### src/rtl/kmeans_update_k2_d2_pkg.sv
// Shared types and sizing helpers for the k=2, d=2 k-means
// centroid-update stage and its serial divider.
package kmeans_update_k2_d2_pkg;

  typedef enum logic [1:0] {
    ACC  = 2'd0,
    DIV  = 2'd1,
    DONE = 2'd2
  } state_t;

  localparam int DATA_W = 16;
  localparam int CNT_W  = 16;
  localparam int S      = DATA_W + CNT_W;

  function automatic int sum_w(input int dw, input int cw);
    return dw + cw;
  endfunction

  function automatic int div_iters(input int sw);
    return sw;
  endfunction

endpackage

### src/rtl/kmeans_update_k2_d2_divider.sv
// Unsigned restoring divider: one load cycle, then one
// quotient bit per cycle; done marks the final iteration.
module serial_divider_u
  import kmeans_update_k2_d2_pkg::*;
#(
  parameter int sw = S,
  parameter int cw = CNT_W
) (
  input  logic          clk,
  input  logic          rst,
  input  logic          start,
  input  logic [sw-1:0] dividend,
  input  logic [cw-1:0] divisor,
  output logic          busy,
  output logic          done,
  output logic [sw-1:0] quotient
);

  localparam int IW = $clog2(div_iters(sw) + 1);

  logic [cw-1:0] rem;
  logic [cw-1:0] dvs;
  logic [sw-1:0] quo;
  logic [sw-1:0] quo_n;
  logic [IW-1:0] iter;
  logic [cw:0]   sh;
  logic [cw:0]   diff;
  logic          ge;
  logic          unused_msb;

  assign sh         = {rem, quo[sw-1]};
  assign diff       = sh - {1'b0, dvs};
  assign ge         = sh >= {1'b0, dvs};
  assign quo_n      = {quo[sw-2:0], ge};
  assign done       = busy && (iter == IW'(1));
  // Final quotient is exposed during the last iteration cycle
  assign quotient   = busy ? quo_n : quo;
  assign unused_msb = diff[cw];

  always_ff @(posedge clk) begin
    if (rst) begin
      rem  <= '0;
      dvs  <= '0;
      quo  <= '0;
      iter <= '0;
      busy <= 1'b0;
    end else if (start && !busy) begin
      rem  <= '0;
      dvs  <= divisor;
      quo  <= dividend;
      iter <= IW'(div_iters(sw));
      busy <= 1'b1;
    end else if (busy) begin
      rem  <= ge ? diff[cw-1:0] : sh[cw-1:0];
      quo  <= quo_n;
      iter <= iter - IW'(1);
      busy <= !done;
    end
  end

endmodule

### src/rtl/kmeans_update_k2_d2.sv
// Centroid update: accumulate classified samples, then divide
// sums by counts serially to produce the next centroids.
module kmeans_update_k2_d2
  import kmeans_update_k2_d2_pkg::*;
#(
  parameter int input_data_width = DATA_W,
  parameter int count_width      = CNT_W
) (
  input  logic                        clk,
  input  logic                        rst,
  input  logic                        in_valid,
  input  logic                        in_last,
  output logic                        in_ready,
  input  logic [input_data_width-1:0] input_data0,
  input  logic [input_data_width-1:0] input_data1,
  input  logic                        selected_centroid,
  input  logic [input_data_width-1:0] centroid0_d0,
  input  logic [input_data_width-1:0] centroid0_d1,
  input  logic [input_data_width-1:0] centroid1_d0,
  input  logic [input_data_width-1:0] centroid1_d1,
  output logic [input_data_width-1:0] new_centroid0_d0,
  output logic [input_data_width-1:0] new_centroid0_d1,
  output logic [input_data_width-1:0] new_centroid1_d0,
  output logic [input_data_width-1:0] new_centroid1_d1,
  output logic [count_width-1:0]      count0,
  output logic [count_width-1:0]      count1,
  output logic                        update_valid,
  output logic                        overflow
);

  localparam int sw = sum_w(input_data_width, count_width);
  localparam int DW = input_data_width;
  localparam logic [count_width-1:0] CMAX = '1;

  state_t                 state_q, state_d;
  logic [sw-1:0]          sum [4];
  logic [count_width-1:0] cnt [2];
  logic [DW-1:0]          snap [4];
  logic [DW-1:0]          stage [4];
  logic [DW-1:0]          nc [4];
  logic [1:0]             idx;
  logic [sw-1:0]          quo;
  logic [DW-1:0]          res;
  logic [1:0]             i0, i1;
  logic                   busy, done, start;
  logic                   accept, sat;
  logic                   unused_hi;

  assign in_ready  = state_q == ACC;
  assign accept    = in_ready && in_valid;
  assign sat       = cnt[selected_centroid] == CMAX;
  assign start     = (state_q == DIV) && !busy;
  assign i0        = {selected_centroid, 1'b0};
  assign i1        = {selected_centroid, 1'b1};
  // Empty cluster keeps its previous centroid
  assign res       = (cnt[idx[1]] == '0) ? snap[idx]
                                         : quo[DW-1:0];
  assign unused_hi = ^quo[sw-1:DW];

  assign new_centroid0_d0 = nc[0];
  assign new_centroid0_d1 = nc[1];
  assign new_centroid1_d0 = nc[2];
  assign new_centroid1_d1 = nc[3];

  serial_divider_u #(
    .sw (sw),
    .cw (count_width)
  ) u_div (
    .clk      (clk),
    .rst      (rst),
    .start    (start),
    .dividend (sum[idx]),
    .divisor  (cnt[idx[1]]),
    .busy     (busy),
    .done     (done),
    .quotient (quo)
  );

  always_ff @(posedge clk) begin
    if (rst) state_q <= ACC;
    else     state_q <= state_d;
  end

  always_comb begin
    state_d = state_q;
    unique case (state_q)
      ACC:     if (accept && in_last) state_d = DIV;
      DIV:     if (done && idx == 2'd3) state_d = DONE;
      DONE:    state_d = ACC;
      default: state_d = ACC;
    endcase
  end

  always_ff @(posedge clk) begin
    if (rst) begin
      idx          <= '0;
      update_valid <= 1'b0;
      overflow     <= 1'b0;
      count0       <= '0;
      count1       <= '0;
      cnt[0]       <= '0;
      cnt[1]       <= '0;
      for (int i = 0; i < 4; i++) begin
        sum[i]   <= '0;
        snap[i]  <= '0;
        stage[i] <= '0;
        nc[i]    <= '0;
      end
    end else begin
      update_valid <= 1'b0;
      if (accept) begin
        if (sat) begin
          overflow <= 1'b1;
        end else begin
          sum[i0] <= sum[i0]
                   + {{count_width{1'b0}}, input_data0};
          sum[i1] <= sum[i1]
                   + {{count_width{1'b0}}, input_data1};
          cnt[selected_centroid] <=
            cnt[selected_centroid] + count_width'(1);
        end
        if (in_last) begin
          snap[0] <= centroid0_d0;
          snap[1] <= centroid0_d1;
          snap[2] <= centroid1_d0;
          snap[3] <= centroid1_d1;
          idx     <= '0;
        end
      end
      if (state_q == DIV && done) begin
        stage[idx] <= res;
        idx        <= idx + 2'd1;
        // Publish on entry to DONE so outputs are valid with the pulse
        if (idx == 2'd3) begin
          nc[0]        <= stage[0];
          nc[1]        <= stage[1];
          nc[2]        <= stage[2];
          nc[3]        <= res;
          count0       <= cnt[0];
          count1       <= cnt[1];
          update_valid <= 1'b1;
        end
      end
      if (state_q == DONE) begin
        overflow <= 1'b0;
        cnt[0]   <= '0;
        cnt[1]   <= '0;
        for (int i = 0; i < 4; i++) sum[i] <= '0;
      end
    end
  end

endmodule

### config.mk
export PLATFORM = asap7
export DESIGN_NAME = kmeans_update_k2_d2
export DESIGN_NICKNAME = d
export VERILOG_FILES = /design/src/rtl/kmeans_update_k2_d2_pkg.sv /design/src/rtl/kmeans_update_k2_d2_divider.sv /design/src/rtl/kmeans_update_k2_d2.sv
export SDC_FILE = /design/constraint.sdc
export NUM_CORES = 1
export LEC_CHECK = 0
export BUFFER_PORTS_ARGS = -buffer_cell BUFx2_ASAP7_75t_R
export CAP_MARGIN = 20
export CORE_ASPECT_RATIO = 0.8
export CORE_MARGIN = 1.2
export CORE_UTILIZATION = 41
export CORNER = BC
export CTS_CLUSTER_DIAMETER = 20
export CTS_CLUSTER_SIZE = 40
export DETAILED_ROUTE_END_ITERATION = 10
export PLACE_DENSITY = 0.62
export SLEW_MARGIN = 40
export SYNTH_ARGS = -nofsm -noshare
export SYNTH_HDL_FRONTEND = slang
export SYNTH_SLANG_ARGS = --single-unit
### constraint.sdc
# times in ps, capacitances in fF
create_clock -name clk -period 420 [get_ports clk]
set_input_delay 0 -clock clk [delete_from_list [all_inputs] [get_ports clk]]
set_output_delay 0 -clock clk [all_outputs]
set_load 1 [all_outputs]
==> out/qor.txt, run 1 <==
Top Ports = 200
Vias in the first global route = 25700
Post-layout min period = 385 ps
Worst Hold Class = input port to flop
Vias = 28600
PortBufs = 199
RR Endpoint = sum[0][5]$_SDFFCE_PN0P_
Reg2Reg Depth = 9
Lkg Pwr = 266 nW
Max Slew Vio Count = 0
Post-Layout Cell Count = 3578
Post-route DRC = 0
Worst Path Max Fanout = 71
Fin Hold WS = 1.97 ps
Tot Pwr = 3.74 mW
Placed Instance Area = 366 sq um
Final setup viols = 0
Syn avg cell area = 0.127 sq um
Pwr/cell area = 9180 mW/mm^2
Status = complete, no violations
Antenna diodes = 0
Cell Chain, Critical Path = OR2x2, OA21x2, OR4x2, OR5x1, OA31x2, AND2x4, OR3x1, OAI21x1, BUFx2
Syn_nets = 2899
Drt initial violations = 743
Syn-to-layout area delta = 14.5%
GRT overflow = 0
Critical Path RT = 484 ps
Num CTS Buffers = 15
Fillers = 4157
Hold path start = in_valid
Cells after Synth = 2795
Fin. Hold Viols = 0
Chip width = 35.3 um
Synth Flop Type = DFFHQNx1
Drt wl/cell = 2.64 um
Unique masters post-synth = 43
Actual slew at the worst max-slew pin = 206 ps
Pre-CTS setup slack = 46.8 ps
Tot GR Track Use = 0.107
Clock Sinks = 447
Routed Antenna Nets = 0
Worst hold stages = 7
Slew margin rel. = 0.356
Final worst setup slack = 34.5 ps
Yosys warns = 1
Clock latency on the worst-skew pair = 74 ps
Largest net degree at the start of global routing = 88
# rows = 97
Netlist Area Pre-Place = 356 sq um
CP max stage cell = DFFHQNx1
H-Tree Depth = 1
Finished Core Util = 0.473
DP Cell Count = 3069
Crit. End Element = flop
Share of cells above drive strength 1 = 0.419
Max-Cap Viols = 0
Root Driver = BUFx8
DR pass1 iterations = 4
Die Y = 28.8 um
Setup Skew = 13.1 ps
NumNets Final = 3435
Worst Hold Endpoint = overflow$_SDFFE_PP0P_
First-pass GRT wire length = 14.1 mm
Crit-path max cell delay = 57 ps
Die Area = 0.00102 sq mm
Clock-pin slew on the worst setup and hold paths = 38 ps
Startpoint Class = flop
WS Path Type = flop to flop
Dpl hpwl = 6.25 mm
Synthesized flop and latch total = 447
CP arrival = 450 ps
Register area share after synthesis = 0.366
CTS tree = done
Post-CTS sizing = 0
Post-layout instance area = 408 sq um
RSZ-0062 raised after global routing = false
CTS Buffer Depth = 3
FFs w/ async S/R, synth = 0
R2R Path Start = cnt[1][1]$_SDFFCE_PN0P_
DRT Wirelength = 9.45 mm
Fin crit share = 0.918
Placer Congestion = 0.585
Max IR drop VDD = 6090 uV
Initial Util = 0.413
TNS Setup = 0 ps
Vias per cell = 7.99
Reg-to-reg slack, setup = 35 ps
Total core area = 861 sq um
Fmax = 2590 MHz
## cell usage after synthesis, types with 5 or more instances
library cell,instances,area share
AND2x2,136,0.033
OA21x2,129,0.037
NAND2x1,163,0.040
MAJx2,36,0.013
AND5x1,10,0.0033
INVx1,346,0.043
BUFx2,197,0.040
XOR2x2,32,0.014
AOI211x1,37,0.018
AO22x1,5,0.0018
NOR2x1,78,0.019
AND4x1,18,0.0052
OR2x2,38,0.0093
DFFHQNx1,447,0.37
AND3x1,91,0.022
AO21x1,246,0.060
XNOR2x2,92,0.041
AOI21x1,31,0.010
AO32x1,104,0.034
AO221x1,11,0.0045
BUFx3,10,0.0025
OAI22x1,88,0.036
OA211x2,155,0.051
BUFx6f,6,0.0025
NAND3x1,5,0.0023
AO31x2,6,0.0039
OR4x1,8,0.0023
OAI21x1,132,0.043
OR3x1,110,0.027
## layout make-up
class,instances,area (sq um),area share
multi-input combinational,1785,194,0.476
sequential,447,130,0.320
timing repair buffer,735,55.4,0.136
clock buffer,20,4.74,0.0116
clock inverter,1,0.554,0.00136
tap,243,7.09,0.0174
inverter,347,15.2,0.0373
## power breakdown
group | switching (mW) | internal [mW] | leakage [nW]
clock network | 0.526 | 0.320 | 4.92
logic | 0.543 | 0.574 | 187
registers | 0.0712 | 1.71 | 73.5
## repair_timing
action / CTS / global route
setup buffers: 0 / 0
endpoints found under the hold margin: 199 / 14
hold buffers: 482 / 4
## cells in the final DEF, fill, tap and decap left out, types with 3 or more instances in the layout
| cell | count |
|---|---|
| AOI211x1 | 37 |
| OA21x2 | 129 |
| NOR3x1 | 3 |
| AOI221x1 | 3 |
| NAND2x1 | 160 |
| OR4x1 | 8 |
| BUFx6f | 11 |
| NAND2x2 | 3 |
| OR2x2 | 38 |
| AND2x2 | 136 |
| OA211x2 | 155 |
| OR3x1 | 110 |
| AO31x2 | 6 |
| DFFHQNx1 | 445 |
| AND4x1 | 18 |
| AND5x1 | 10 |
| XNOR2x2 | 92 |
| NAND3x1 | 5 |
| OR5x1 | 3 |
| INVx1 | 346 |
| BUFx8 | 3 |
| AO22x1 | 5 |
| NOR2x1 | 78 |
| OAI22x1 | 88 |
| MAJx2 | 36 |
| AO221x1 | 11 |
| AND3x1 | 91 |
| AO21x1 | 245 |
| FAx1 | 3 |
| AOI21x1 | 31 |
| BUFx16f | 14 |
| XOR2x2 | 32 |
| AO32x1 | 104 |
| BUFx3 | 38 |
| BUFx2 | 689 |
| OAI21x1 | 132 |
## kinds of logic after synthesis
group,synth area share
DFF,0.366
adders and majority gates,0.0150
AOI/OAI and AO/OA,0.305
and+or+nand+nor,0.168
xor gates and xnor gates,0.0569
buffers and inverters,0.0890
## per-layer routing
layer	wire length, um	GRT usage	vias up
M1	-	-	10700
M2	3760	0.264	15700
M3	4590	0.219	1983
M4	876	0.0175	210
M5	217	0.0162	0
M6	0	0	0
M7	0	0	-
## how the worst max path moves through the flow
stage	startpoint	to	slack [ps]
CTS	cnt[0][0]$_SDFFCE_PN0P_	sum[1][31]$_SDFFCE_PN0P_	53
finish	cnt[1][1]$_SDFFCE_PN0P_	sum[0][5]$_SDFFCE_PN0P_	35
global placement	selected_centroid	sum[2][26]$_SDFFCE_PN0P_	53
detailed placement	selected_centroid	sum[2][26]$_SDFFCE_PN0P_	47
floorplan	selected_centroid	sum[0][26]$_SDFFCE_PN0P_	113
global route	cnt[1][1]$_SDFFCE_PN0P_	sum[0][5]$_SDFFCE_PN0P_	31
## state kept, by name, indices dropped and copies added (netlist names), 2 cells and up, named ones only
| register | count |
|---|---|
| cnt | 32 |
| count0 | 16 |
| count1 | 16 |
| idx | 2 |
| nc | 64 |
| snap | 64 |
| stage | 48 |
| state_q | 2 |
| sum | 128 |
| u_div.dvs | 16 |
| u_div.iter | 6 |
| u_div.quo | 32 |
| u_div.rem | 16 |
## worst max-delay path, delay by kind of cell (launching register included)
kind	cells	cell delay, ps
AND/OR/NAND/NOR	5	197
flip-flops	1	57
buffers and inverters	1	17
AO/OA/AOI/OAI	3	63
(Power assumes the default switching activity.)
==> run 2, diff against run 1 <==
- CORE_UTILIZATION: 41 -> 58
- PLACE_DENSITY: 0.62 -> 0.81
==> run 2 against run 1 <==
  * Final cell count fell by 2.5%
  * The flow now finishes with violations (hold timing)
  * Maximum frequency rose by 3.2%
  * Core utilization rose by 19 points
  * Final area fell by 0.98%
  * Power fell by 0.39%
  * Clock skew rose by 2.0 ps
  * Sequential power barely moved
  * Sequential share of layout area rose by 0.32 points
  * Sequential cell count did not move
  * Global-route usage rose by 3.5 points
  * Worst setup slack improved by 12 ps
  * Count of clock-buffer cells in the layout did not move
==> out/qor.txt, run 2 (synthesized netlist as in run 1, its figures left out) <==
GRT overflow = 0
Post-route DRC = 0
Clock Sinks = 447
CP Buf/Inv Count = 3
Reg-to-reg slack, setup = 46 ps
# rows = 81
Status = finished with violations
Total core area = 605 sq um
CTS tree = done
CP arrival = 436 ps
Dpl hpwl = 5.80 mm
Syn-to-layout area delta = 13.4%
Crit-path max cell delay = 56 ps
Vias = 29000
NumNets Final = 3387
DP Cell Count = 3033
Fillers = 2802
Critical Path RT = 483 ps
Largest Register = sum
Clock latency on the worst-skew pair = 77 ps
Cts hold-fix bufs = 427
Failing checks = hold timing
Max Slew Vio Count = 0
Final worst setup slack = 46.4 ps
Postcts setup bufs = 0
Die Area = 739 sq um
Cell Chain, Critical Path = OR2x2, OA21x2, OR4x2, OR5x1, OA31x2, NAND2x2, BUFx6f, OAI21x1, BUFx2, AO21x1, BUFx2
PortBufs = 199
Drt initial violations = 847
Placer Congestion = 0.609
Worst Hold Class = input port to flop
DRT Wirelength = 9.04 mm
Top delay family on crit path = simple AND/OR/NAND/NOR gates
TNS Setup = 0 ps
Finished Core Util = 0.667
Vias in the first global route = 25900
Largest net degree at the start of global routing = 91
Register Area = 130 sq um
Slew margin rel. = 0.456
CP max stage cell = DFFHQNx1
Share of cells above drive strength 1 = 0.410
Fmax = 2680 MHz
Antenna diodes = 0
Commonest non-fill, non-tap cell in the layout = BUFx2
Max IR drop VDD = 5240 uV
CTS Buffer Depth = 3
Fin. Hold Viols = 5
Flip-flop count of the largest register after layout = 128
Chip width = 30.1 um
Drt wl/cell = 2.59 um
Tot GR Track Use = 0.142
Vias per cell = 8.31
Pwr/cell area = 9240 mW/mm^2
Pre-CTS setup slack = 48.9 ps
Lkg Pwr = 266 nW
Die Y = 24.6 um
Clock-pin slew on the worst setup and hold paths = 48 ps
Routed Antenna Nets = 0
Most used cell, CP = BUFx2
Fin crit share = 0.890
Post-Layout Cell Count = 3490
DR pass1 iterations = 4
Commonest cells after routing, fill and taps aside = 634 x BUFx2, 445 x DFFHQNx1, 346 x INVx1
Worst Path Max Fanout = 29
Crit. End Element = flop
Top Registers = sum (128), nc (64), snap (64)
RSZ-0062 raised after global routing = false
Post-CTS sizing = 0
Final setup viols = 0
Setup Skew = 15.1 ps
Top Ports = 200
Actual slew at the worst max-slew pin = 174 ps
Max-Cap Viols = 0
Area of the multi-input gates = 194 sq um
H-Tree Depth = 1
Startpoint Class = flop
Initial Util = 0.589
First-pass GRT wire length = 13.8 mm
WS Path Type = flop to flop
Fin Hold WS = -3.28 ps
Root Driver = BUFx8
Post-layout min period = 374 ps
Num CTS Buffers = 15
[run 2: cell types whose count changed in the layout (fill, tap and decap cells not counted), sizes merged]
cell / before / now
BUF: 755 / 707
[run 2: cell type report]
type	instances	area share
Timing Repair Buffer	687	0.130
Inverter	347	0.0377
Clock inverter	1	0.00137
Multi-Input combinational cell	1785	0.481
Tap cell	203	0.0147
Sequential cell	447	0.323
Clock buffer	20	0.0117
[run 2: through the flow]
| step | total power [mW] | hold WS, ps | instance area, sq um |
|---|---|---|---|
| 2_1_floorplan | 2.71 | 5.20 | 356 |
| 3_3_place_gp | 2.81 | 16.8 | 365 |
| 3_5_place_dp | 2.82 | 17.0 | 366 |
| 4_1_cts | 3.70 | 0.178 | 402 |
| 5_1_grt | 3.80 | 1.09 | 404 |
| 6_report | 3.73 | -3.28 | 404 |
[run 2: routing by layer]
metal,wire [um],track usage
M7,0,0
M6,6,0
M5,299,0.0295
M4,1290,0.0281
M3,4410,0.288
M2,3040,0.343
[run 2: final timing paths]
check | start | to | depth (start not counted)
worst min register to register | stage[0][4]$_SDFFCE_PN0P_ | nc[0][4]$_SDFFCE_PN0P_ | 1
worst min-delay path | input_data0[1] | sum[2][1]$_SDFFCE_PN0P_ | 7
worst max-delay path | cnt[1][1]$_SDFFCE_PN0P_ | sum[2][0]$_SDFFCE_PN0P_ | 11
worst max register to register | cnt[1][1]$_SDFFCE_PN0P_ | sum[2][0]$_SDFFCE_PN0P_ | 11
[run 2: worst register-to-register path, stage delays in order (launching register included)]
cell and delay, ps:
DFFHQNx1 56, OR2x2 25, OA21x2 20, OR4x2 40
OR5x1 46, OA31x2 39, NAND2x2 46, BUFx6f 39
OAI21x1 16, BUFx2 16, AO21x1 13, BUFx2 13
[run 2: report_power, final]
part	leakage (nW)	switching (mW)	internal, mW	total [mW]
registers	73.5	0.0723	1.71	1.78
logic	188	0.540	0.567	1.11
clock network	4.92	0.519	0.320	0.839
==> run 3, diff against run 2 <==
- PLACE_DENSITY: 0.81 -> 0.85
==> run 3 against run 2 <==
  * The run now ends clean
  * Critical path depth decreased by 2
  * Critical endpoint is now sum[0][5]$_SDFFCE_PN0P_
  * Largest cell class unchanged
  * Global-route usage increased by 0.17 points
  * Final area increased by 0.42%
==> out/qor.txt, run 3 (synthesized netlist as in run 1, its figures left out) <==
Clock Sinks = 447
Post-Layout Cell Count = 3528
Die Y = 24.6 um
Fmax = 2680 MHz
DR pass1 iterations = 6
DRT Wirelength = 9.20 mm
Die Area = 739 sq um
Fin. Hold Viols = 0
Root Driver = BUFx8
Drt initial violations = 835
Commonest cells after routing, fill and taps aside = 674 x BUFx2, 445 x DFFHQNx1, 346 x INVx1
Worst Path Max Fanout = 71
CP arrival = 440 ps
Flip-flop count of the largest register after layout = 128
Lkg Pwr = 266 nW
Post-route DRC = 0
GRT overflow = 0
Pwr/cell area = 9220 mW/mm^2
Pre-CTS setup slack = 31.5 ps
Num CTS Buffers = 15
Critical Path RT = 487 ps
NumNets Final = 3424
Crit. End Element = flop
Tot GR Track Use = 0.143
Max-Cap Viols = 0
Syn-to-layout area delta = 13.8%
Cts hold-fix bufs = 470
Post-CTS sizing = 0
CTS Buffer Depth = 3
First-pass GRT wire length = 13.9 mm
Placer Congestion = 0.615
Antenna diodes = 0
Total core area = 605 sq um
Vias = 29400
Fin crit share = 0.889
Startpoint Class = flop
H-Tree Depth = 1
Fin Hold WS = 0.00519 ps
Status = complete, no violations
Slew margin rel. = 0.475
Final setup viols = 0
Postcts setup bufs = 0
Routed Antenna Nets = 0
TNS Setup = 0 ps
Largest Register = sum
Max Slew Vio Count = 0
Clock latency on the worst-skew pair = 76 ps
Commonest non-fill, non-tap cell in the layout = BUFx2
RSZ-0062 raised after global routing = false
Actual slew at the worst max-slew pin = 168 ps
Dpl hpwl = 5.80 mm
Post-layout min period = 373 ps
Vias in the first global route = 26600
# rows = 81
WS Path Type = flop to flop
Largest net degree at the start of global routing = 110
Final worst setup slack = 46.5 ps
Vias per cell = 8.33
Placed Instance Area = 365 sq um
Worst Hold Class = input port to flop
Drt wl/cell = 2.61 um
Share of cells above drive strength 1 = 0.417
Max IR drop VDD = 7000 uV
Chip width = 30.1 um
Top Registers = sum (128), nc (64), snap (64)
Initial Util = 0.589
Post-layout instance area = 405 sq um
Setup Skew = 14.4 ps
PortBufs = 199
DP Cell Count = 3035
Top Ports = 200
Clock-pin slew on the worst setup and hold paths = 33 ps
CTS tree = done
==> run 3: critical path, cell delays in order (launching register included) <==
cell and delay [ps]:
DFFHQNx1 58, OR3x1 28, OA21x2 16, OR4x2 40
OR5x1 45, OA31x2 37, AND2x4 47, OR3x1 41
OAI21x1 7, BUFx2 17
==> run 3: final cells by class <==
class	instances	area, sq um
well taps	203	5.92
fillers	2657	199
clock buffers	21	4.81
repair buffers	724	54.2
flip-flops and latches	447	130
multi-input cells	1785	194
inverters	347	15.2
clock inverters	1	0.554
==> run 3: layer usage <==
| metal | global-route usage | wire length [um] |
|---|---|---|
| M4 | 0.0264 | 1290 |
| M7 | 0.000150 | 0 |
| M6 | 0.000914 | 6 |
| M3 | 0.297 | 4510 |
| M5 | 0.0417 | 440 |
| M2 | 0.332 | 2950 |
==> run 3: worst paths after layout <==
check                                          startpoint                  endpoint  slack, ps  depth (start not counted)
worst min register to register  stage[0][0]$_SDFFCE_PN0P_    nc[0][0]$_SDFFCE_PN0P_         29                          1
worst max register to register    cnt[0][0]$_SDFFCE_PN0P_   sum[0][5]$_SDFFCE_PN0P_         47                          9
worst min-delay path                      input_data0[14]  sum[2][14]$_SDFFCE_PN0P_      0.005                          6
worst max-delay path              cnt[0][0]$_SDFFCE_PN0P_   sum[0][5]$_SDFFCE_PN0P_         47                          9
==> run 3: metrics by stage <==
stage,utilization,power (mW)
finish,0.670,3.74
global route,0.670,3.80
CTS,0.670,3.70
detailed placement,0.604,2.82
global placement,0.604,2.80
floorplan,-,2.71
==> run 3: power by group <==
part	total [mW]	internal (mW)	switching [mW]
clock network	0.843	0.322	0.521
logic	1.11	0.566	0.545
registers	1.78	1.71	0.0739
